==> src/rtl/seq_pattern_detector.sv <==
// seq_pattern_detector: serial detector for a runtime-loadable PAT_W-bit pattern with a registered match pulse.
// Define SEQ_PATTERN_DETECTOR_MATCH_COUNT_EN to enable the saturating match_count counter.
module seq_pattern_detector #(
  parameter int PAT_W = 4,
  parameter logic [PAT_W-1:0] PAT_RESET = 4'b1011,
  parameter bit OVERLAP = 1'b1,
  parameter int CNT_W = 8
) (
  input  logic                       clk,
  input  logic                       rst,
  input  logic                       in_valid,
  input  logic                       in_bit,
  input  logic                       cfg_load,
  input  logic [PAT_W-1:0]           cfg_pattern,
  output logic                       match,
  output logic [$clog2(PAT_W+1)-1:0] progress,
  output logic [CNT_W-1:0]           match_count,
  input  logic                       cnt_clr
);
  localparam int PRG_W = $clog2(PAT_W+1);
  localparam logic [PRG_W-1:0] FILL_MAX = PRG_W'(PAT_W);
  localparam logic [PRG_W-1:0] FILL_ARM = PRG_W'(PAT_W-1);
  logic [PAT_W-1:0] r_pat, r_hist, w_next;
  logic [PRG_W-1:0] r_fill;
  logic             r_match, w_acc, w_hit;
  // fill gating keeps stale zeros in history from matching an all-zero pattern
  always_comb begin
    w_next = {r_hist[PAT_W-2:0], in_bit};
    w_acc  = in_valid & ~cfg_load;
    w_hit  = w_acc & (r_fill >= FILL_ARM) & (w_next == r_pat);
  end
  always_ff @(posedge clk) begin
    if (rst) begin
      r_pat   <= PAT_RESET;
      r_hist  <= '0;
      r_fill  <= '0;
      r_match <= 1'b0;
    end else if (cfg_load) begin
      r_pat   <= cfg_pattern;
      r_hist  <= '0;
      r_fill  <= '0;
      r_match <= 1'b0;
    end else begin
      r_match <= w_hit;
      if (w_acc) begin
        if (w_hit && !OVERLAP) begin
          r_hist <= '0;
          r_fill <= '0;
        end else begin
          r_hist <= w_next;
          r_fill <= (r_fill == FILL_MAX) ? r_fill : r_fill + PRG_W'(1);
        end
      end
    end
  end
  assign match    = r_match;
  assign progress = r_fill;
`ifdef SEQ_PATTERN_DETECTOR_MATCH_COUNT_EN
  logic [CNT_W-1:0] r_cnt;
  always_ff @(posedge clk) begin
    if (rst || cnt_clr) r_cnt <= '0;
    else if (w_hit && r_cnt != '1) r_cnt <= r_cnt + CNT_W'(1);
  end
  assign match_count = r_cnt;
`else
  logic w_unused_cnt_clr;
  assign w_unused_cnt_clr = cnt_clr;
  assign match_count = '0;
`endif
endmodule
==> config.mk <==
export PLATFORM = asap7
export DESIGN_NAME = seq_pattern_detector
export DESIGN_NICKNAME = d
export VERILOG_FILES = /design/src/rtl/seq_pattern_detector.sv
export SDC_FILE = /design/constraint.sdc
export NUM_CORES = 1
export LEC_CHECK = 0
export ABC_AREA = 1
export BUFFER_PORTS_ARGS = -buffer_cell BUFx2_ASAP7_75t_R
export CORE_MARGIN = 3
export CORE_UTILIZATION = 40
export CORNER = BC
export CTS_BUF_LIST = BUFx4_ASAP7_75t_R
export DETAILED_ROUTE_END_ITERATION = 12
export PLACE_DENSITY = 0.66
export SLEW_MARGIN = 20
export SYNTH_ARGS = -nofsm -noshare
export SYNTH_HDL_FRONTEND = slang
export SYNTH_SLANG_ARGS = --single-unit
==> constraint.sdc <==
# times in ps, capacitances in fF
create_clock -name clk -period 130 [get_ports clk]
set_clock_uncertainty 5 [all_clocks]
set_input_delay 6.5 -clock clk [delete_from_list [all_inputs] [get_ports clk]]
set_output_delay 6.5 -clock clk [all_outputs]
set_load 1 [all_outputs]
==> reports/summary.txt, run 1 <==
status = completed
critical path class = register to output port
Synth cell types = 22
initial DRC count = 0
Avg Cell Area, Syn = 0.1344 sq um
maximum VDD drop = 7.030 mV
CTS tree = done
CTS clk-pin slew, worst paths = 12 ps
Power per Cell Area = 25540 nW/um^2
Final setup viols = 0
Seq/Total Area, Yosys = 34.59%
Routed M2 length = 62 microns
synthesis-to-finish area growth = 33.33%
post-CTS setup buffer count = 0
area fraction in compound gates after synthesis = 20.60%
Clk Latency, worst-skew pair = 36 ps
max-slew violation count = 0
largest family of logic cells by synthesized area = simple AND/OR/NAND/NOR gates
CP required = 119 ps
Horiz. Die Dim = 10.81 microns
largest net degree at the start of global routing = 8
area leader, netlist = DFFHQNx1
crit share post-route = 92.91%
Adder-Cell Fraction of Synth Area = 0%
vias in the first global route = 677
area of the multi-input gates = 4.564 sq um
Clock Tree Buf Depth = 2
Primary FF master, synth = DFFHQNx1
CTS sink count = 11
RSZ-0062 raised after global routing = false
Syn Inst Count = 69
total routed wirelength = 184 microns
FF/Latch Area = 3.208 sq um
CTS buffer count = 3
Ys Warns = 1
Routed Antenna Nets = 0
vias per inst = 4.724
peak fanout along the critical path = 4
Fin. Hold Viols = 0
Slew @ Worst Pin = 37.86 ps
DR WL M4 = 29 microns
Yosys top cell area share = 34.59%
main area contributors after synthesis = DFFHQNx1, OAI21x1, BUFx2, NAND2x1, XNOR2x2
DR WL M3 = 68 microns
Post-synth ARST share = 0%
GRT overflow = 0
XOR/XNOR Fraction of Synth Area = 6.918%
Worst Setup End Kind = output port
n_diodes = 0
Max Cap Viol = 0
core area = 20.53 sq um
most frequent cell after synthesis = DFFHQNx1
Final Critical Period = 120.8 ps
Post-synth top cells = DFFHQNx1, BUFx2, INVx1, NAND2x1, OAI21x1
share of layout cells above drive strength 1 = 51.96%
post-DR wirelength/cell = 1.373 microns
final net count = 113
GRT Total Usage = 2.125%
Die H = 10.81 microns
num rows = 16
highest clock rate = 8280 MHz
final total power = 315.8 uW
DIE AREA = 116.9 sq um
via count = 633
Hold Crit Class = input pin to register
fin util = 60.23%
routability cong. = 0.4452
number of I/O pins = 22
filler cell count = 116
setup TNS = 0 ps
CP startpoint kind = register
starting density of the core = 45.17%
Clock Tree Root = BUFx4
worst hold slack = 2.225 ps
Synth Cell Area = 9.273 sq um
Slew HR = 88.17%
post-synthesis register bit count = 11
I/O Buffers = 12
first-pass iteration count of the detailed router = 1
Simple-Gate Fraction of Synth Area = 21.70%
leak pwr = 7.127 nW
final HPWL from detailed placement = 147.1 microns
first-pass GRT wire length = 296 microns
H-tree Lvls = 1
Post-route DRC = 0
arrival time worst endpoint = 109 ps
## cell families (layout without fill, tap and decap cells)
kind of cell / Yosys count / after routing
other: 1 / 8
flip-flops: 11 / 11
AND/OR/NAND/NOR: 17 / 17
AO/OA/AOI/OAI: 17 / 17
XOR/XNOR: 4 / 4
buffers and inverters: 19 / 45
## sequential cells by signal, indices dropped and copies added (netlist names)
signal / cells
match: 1
progress: 3
r_hist: 3
r_pat: 4
## final timing paths
path,start,cells past startpoint,end,slack [ps]
min,rst,4,match,2
max,progress[1],2,progress[1],9
min reg2reg,r_pat[3],2,r_pat[3],45
max reg2reg,progress[1],5,progress[2],18
## area by class of cell
cell class                      instances  share of cell area [%]
Clock buffer                            4                   3.302
Multi-Input combinational cell         38                   36.91
Timing Repair Buffer                   32                   19.22
Tie cell                                8                   2.830
Tap cell                               32                   7.547
Sequential cell                        11                   25.94
Inverter                                9                   4.245
## through the flow
step           setup WS [ps]  cell area [sq um]  cells
5_1_grt                5.382              12.36    134
6_report               9.220              12.36    134
3_3_place_gp           13.30              10.72    113
4_1_cts                8.517              12.36    134
2_1_floorplan          9.525              9.579     76
3_5_place_dp           11.79              10.72    113
## repair_timing
item / 4_1_cts / 5_1_grt
resized for setup: 0 / 0
endpoints found under the setup margin: 0 / 0
hold buffers: 17 / 0
endpoints found under the hold margin: 6 / 0
## per-layer routing
layer | GRT usage (%) | part of all wire (%) | vias to the layer above
M1 | - | - | 268
M2 | 3.847 | 34 | 325
M3 | 3.298 | 37 | 29
M4 | 1.373 | 16 | 11
M5 | 2.165 | 13 | 0
M6 | 0 | 0 | 0
M7 | 0 | 0 | -
## critical path, cell delays in order, from the launching register on
cell      delay [ps]
DFFHQNx1          48
INVx2             11
BUFx2             15
## layout by cell type, fill, tap and decap left out, drive strengths merged, types with 4 or more instances in the layout
cell,instances
BUF,36
DFFHQN,11
INV,9
TIELO,8
NAND2,7
OAI21,6
NOR2,5
AOI21,4
## where the power goes
| group | internal (mW) | total (mW) | leakage (nW) | switching (mW) |
|---|---|---|---|---|
| Combinational | 0.0320 | 0.0612 | 5.10 | 0.0292 |
| Sequential | 0.133 | 0.138 | 1.72 | 0.00459 |
| Clock | 0.0730 | 0.117 | 0.304 | 0.0437 |
Note: power is estimated with default switching activity, not from simulation.
==> run 2, diff against run 1 <==
==> constraint.sdc (replaced) <==
# times in ps, capacitances in fF
create_clock -name clk -period 150 [get_ports clk]
set_clock_uncertainty 5 [all_clocks]
set_input_delay 7.5 -clock clk [delete_from_list [all_inputs] [get_ports clk]]
set_output_delay 7.5 -clock clk [all_outputs]
set_load 1 [all_outputs]
==> reports/summary.txt, run 2 (synthesis gave the netlist of run 1 again) <==
post-cts resize count = 0
worst hold slack = 0.3236 ps
GRT overflow = 0
RSZ-0062 raised after global routing = false
arrival time worst endpoint = 112 ps
Final setup viols = 0
CP Launch Point = progress[0]
setup TNS = 0 ps
core area = 20.53 sq um
Hold Crit Class = input pin to register
CP startpoint kind = register
FF-to-FF setup slack = 35 ps
leak pwr = 6.929 nW
first-pass iteration count of the detailed router = 2
slowest stage cell, crit path = DFFHQNx1
Biggest register = r_pat
sequence of cells on the critical path = INVx2 -> BUFx2
crit share post-route = 83.30%
Reg2Reg Depth = 5
Clk Latency, worst-skew pair = 36 ps
Slew @ Worst Pin = 37.29 ps
CTS sink count = 11
Final Critical Period = 124.9 ps
Horiz. Die Dim = 10.81 microns
Largest register FFs = 4
GRT Total Usage = 1.992%
Routed Antenna Nets = 0
first-pass GRT wire length = 275 microns
peak fanout along the critical path = 4
worst stage delay on the critical path = 47 ps
end of the critical path = progress[0]
via count = 603
n_diodes = 0
# hold bufs at CTS = 16
Stages on worst setup path = 2
Die H = 10.81 microns
CTS clk-pin slew, worst paths = 12 ps
routability cong. = 0.4461
Clock Tree Root = BUFx4
Top delay family on crit path = flip-flops
CTS buffer count = 3
Fin. Hold Viols = 0
most common cell after layout, fill and taps aside = BUFx2
CP required = 138 ps
max-slew violation count = 0
status = completed
total routed wirelength = 177 microns
Power per Cell Area = 22290 nW/um^2
post-DR wirelength/cell = 1.341 microns
Clock Tree Buf Depth = 2
r2r startpoint = progress[0]
initial DRC count = 8
vias per inst = 4.568
critical path class = register to output port
final HPWL from detailed placement = 150 microns
worst path bufs/invs = 2
maximum VDD drop = 5.852 mV
final net count = 111
Post-Layout Cell Count = 132
starting density of the core = 45.17%
synthesis-to-finish area growth = 31.60%
Post-route DRC = 0
Inst Count DP = 112
post-CTS setup buffer count = 0
filler cell count = 98
share of layout cells above drive strength 1 = 51.00%
Slew HR = 88.35%
Max Cap Viol = 0
CTS tree = done
largest net degree at the start of global routing = 8
highest clock rate = 8003 MHz
R2R Path End = progress[2]
number of I/O pins = 22
num rows = 16
DIE AREA = 116.9 sq um
H-tree Lvls = 1
I/O Buffers = 12
most frequent cells in the layout = BUFx2, DFFHQNx1, TIELOx1
vias in the first global route = 608
Worst Setup End Kind = output port
-- run 2: cell count changes in the layout (fill, tap and decap cells not counted) --
| cell | delta |
|---|---|
| BUFx3 | -1 |
| BUFx2 | -1 |
-- run 2: area by class of cell --
| cell class | instances | area [sq um] | share of cell area, % |
|---|---|---|---|
| inverters | 9 | 0.5249 | 4.301 |
| clock buffers | 4 | 0.4082 | 3.345 |
| tie cells | 8 | 0.3499 | 2.867 |
| repair buffers | 30 | 2.216 | 18.16 |
| flip-flops and latches | 11 | 3.208 | 26.28 |
| multi-input cells | 38 | 4.564 | 37.40 |
| well taps | 32 | 0.9331 | 7.646 |
-- run 2: worst min path at each step --
stage	depth (start not counted)	from	endpoint	slack [ps]
after floorplan	2	cfg_pattern[0]	r_pat[0]	6
after global placement	3	cfg_pattern[3]	r_pat[3]	19
after detailed placement	3	cfg_pattern[1]	r_pat[1]	19
after CTS	4	in_bit	r_hist[0]	0.07
after global routing	4	in_bit	r_hist[0]	0.02
final	4	in_bit	r_hist[0]	0.3
-- run 2: report_power, final --
part	internal, mW	switching [mW]
Sequential	0.116	0.00424
Clock	0.0633	0.0374
Combinational	0.0269	0.0248
-- run 2: through the flow --
stage	setup WS (ps)	power (mW)	area (sq um)	utilization, %
after floorplan	29.53	0.1627	9.579	-
after global placement	30.63	0.1639	10.63	51.78
after detailed placement	29.81	0.1642	10.63	51.78
after CTS	24.63	0.2732	12.20	59.45
after global routing	21.44	0.2803	12.20	59.45
final	25.05	0.2721	12.20	59.45
-- run 2: per-layer routing --
layer,vias to the layer above,global-route usage [%],wire [microns]
M1,264,-,-
M2,293,3.608,62
M3,34,2.606,59
M4,12,1.690,32
M5,0,2.272,22
M6,0,0,0
M7,-,0,0
-- run 2: worst register-to-register path: stages, from the launching register on --
cell and delay (ps):
DFFHQNx1 47, INVx2 13, NAND2x1 14, OAI21x1 12, NAND2x1 8, NOR2x1 7
==> run 3, diff against run 2 <==
==> constraint.sdc (replaced) <==
# times in ps, capacitances in fF
create_clock -name clk -period 120 [get_ports clk]
set_clock_uncertainty 5 [all_clocks]
set_input_delay 6 -clock clk [delete_from_list [all_inputs] [get_ports clk]]
set_output_delay 6 -clock clk [all_outputs]
set_load 1 [all_outputs]
==> reports/summary.txt, run 3 (synthesis gave the netlist of run 1 again) <==
Slew @ Worst Pin = 34.39 ps
maximum VDD drop = 8.880 mV
H-tree Lvls = 1
num rows = 16
worst stage delay on the critical path = 42 ps
largest net degree at the start of global routing = 8
CTS buffer count = 3
GRT Total Usage = 2.180%
total routed wirelength = 193 microns
most common cell after layout, fill and taps aside = BUFx2
final net count = 115
Slew HR = 89.25%
Top delay family on crit path = flip-flops
Final Instance Area = 12.55 sq um
worst path bufs/invs = 2
filler cell count = 121
leak pwr = 7.482 nW
Fin. Hold Viols = 0
Final Critical Period = 115.5 ps
M2 global-route usage = 3.700%
Global Route M3 Usage = 3.564%
first-pass GRT wire length = 308 microns
Max Cap Viol = 0
first-pass iteration count of the detailed router = 2
Horiz. Die Dim = 10.81 microns
CTS clk-pin slew, worst paths = 12 ps
Clock Tree Root = BUFx4
CTS sink count = 11
most frequent cells in the layout = BUFx2, DFFHQNx1, TIELOx1
starting density of the core = 45.17%
grt peak-use layer = M2
slowest stage cell, crit path = DFFHQNx2
synthesis-to-finish area growth = 35.38%
I/O Buffers = 12
Largest register FFs = 4
Clock Tree Buf Depth = 2
post-cts resize count = 0
share of layout cells above drive strength 1 = 53.85%
arrival time worst endpoint = 104 ps
highest clock rate = 8660 MHz
Die H = 10.81 microns
Post-route DRC = 0
Clk Latency, worst-skew pair = 36 ps
post-DR wirelength/cell = 1.419 microns
status = completed
Power per Cell Area = 27260 nW/um^2
vias in the first global route = 699
Hold Crit Class = input pin to register
setup TNS = 0 ps
max-slew violation count = 0
RSZ-0062 raised after global routing = false
CP startpoint kind = register
crit share post-route = 96.22%
CP required = 109 ps
number of I/O pins = 22
routability cong. = 0.4453
n_diodes = 0
vias per inst = 4.485
M4 usage = 1.514%
placed cell areas = 10.82 sq um
initial DRC count = 10
core area = 20.53 sq um
critical path class = register to output port
GRT overflow = 0
CTS tree = done
final HPWL from detailed placement = 152.4 microns
Worst Setup End Kind = output port
via count = 610
Routed Antenna Nets = 0
Biggest register = r_pat
Final setup viols = 0
sequence of cells on the critical path = INVx1 -> BUFx2
DIE AREA = 116.9 sq um
peak fanout along the critical path = 2
==> run 3: cell count changes in the layout (fill, tap and decap cells not counted) <==
cell and change:
BUFx3 +3, BUFx2 +1, DFFHQNx1 -1, DFFHQNx2 +1
==> run 3: layout make-up <==
| type | count | area, sq um | area share, % |
|---|---|---|---|
| multi-input combinational | 38 | 4.564 | 36.35 |
| sequential | 11 | 3.222 | 25.67 |
| timing repair buffer | 34 | 2.552 | 20.33 |
| tap | 32 | 0.9331 | 7.433 |
| inverter | 9 | 0.5249 | 4.181 |
| clock buffer | 4 | 0.4082 | 3.252 |
| tie | 8 | 0.3499 | 2.787 |
==> run 3: worst min-delay path, cell delays in order <==
cell and delay [ps]:
BUFx2 18, NOR3x1 14, NAND3x1 8, NOR2x1 6
==> run 3: stage by stage <==
step           hold WS, ps  setup WS (ps)  instances  power, mW  util (%)
2_1_floorplan        4.235          3.052         76     0.2033         -
3_3_place_gp         17.38          9.701        114     0.2055     52.70
3_5_place_dp         17.56          8.666        114     0.2059     52.70
4_1_cts              1.814          1.498        135     0.3424     60.72
5_1_grt              4.106         0.6674        136     0.3510     61.15
6_report             1.433          4.533        136     0.3423     61.15
==> run 3: path summary, 6_finish.rpt <==
check	startpoint	endpoint	slack, ps	cells after the start
setup / recovery	progress[2]	progress[2]	5	2
hold / removal	rst	match	1	4
setup reg to reg	progress[1]	match	9	5
hold reg to reg	r_pat[1]	r_pat[1]	44	2
==> run 3: power by group <==
part | internal [mW] | switching (mW) | total [mW] | leakage (nW)
registers | 0.144 | 0.00502 | 0.149 | 1.77
logic | 0.0348 | 0.0319 | 0.0667 | 5.41
clock network | 0.0791 | 0.0471 | 0.126 | 0.304
==> run 3: layer usage <==
metal  vias up  share of wire, %  routed length (microns)
M7           -                 0                        0
M1         272                 -                        -
M6           0                 0                        0
M5           0                11                       22
M4          12                15                       29
M2         297                33                       64
M3          29                39                       76
==> run 3: timing repair <==
action | CTS | global route
endpoints found under the hold margin | 6 | 0
hold buffers | 17 | 0
endpoints found under the setup margin | 0 | 1
setup buffers | 0 | 1
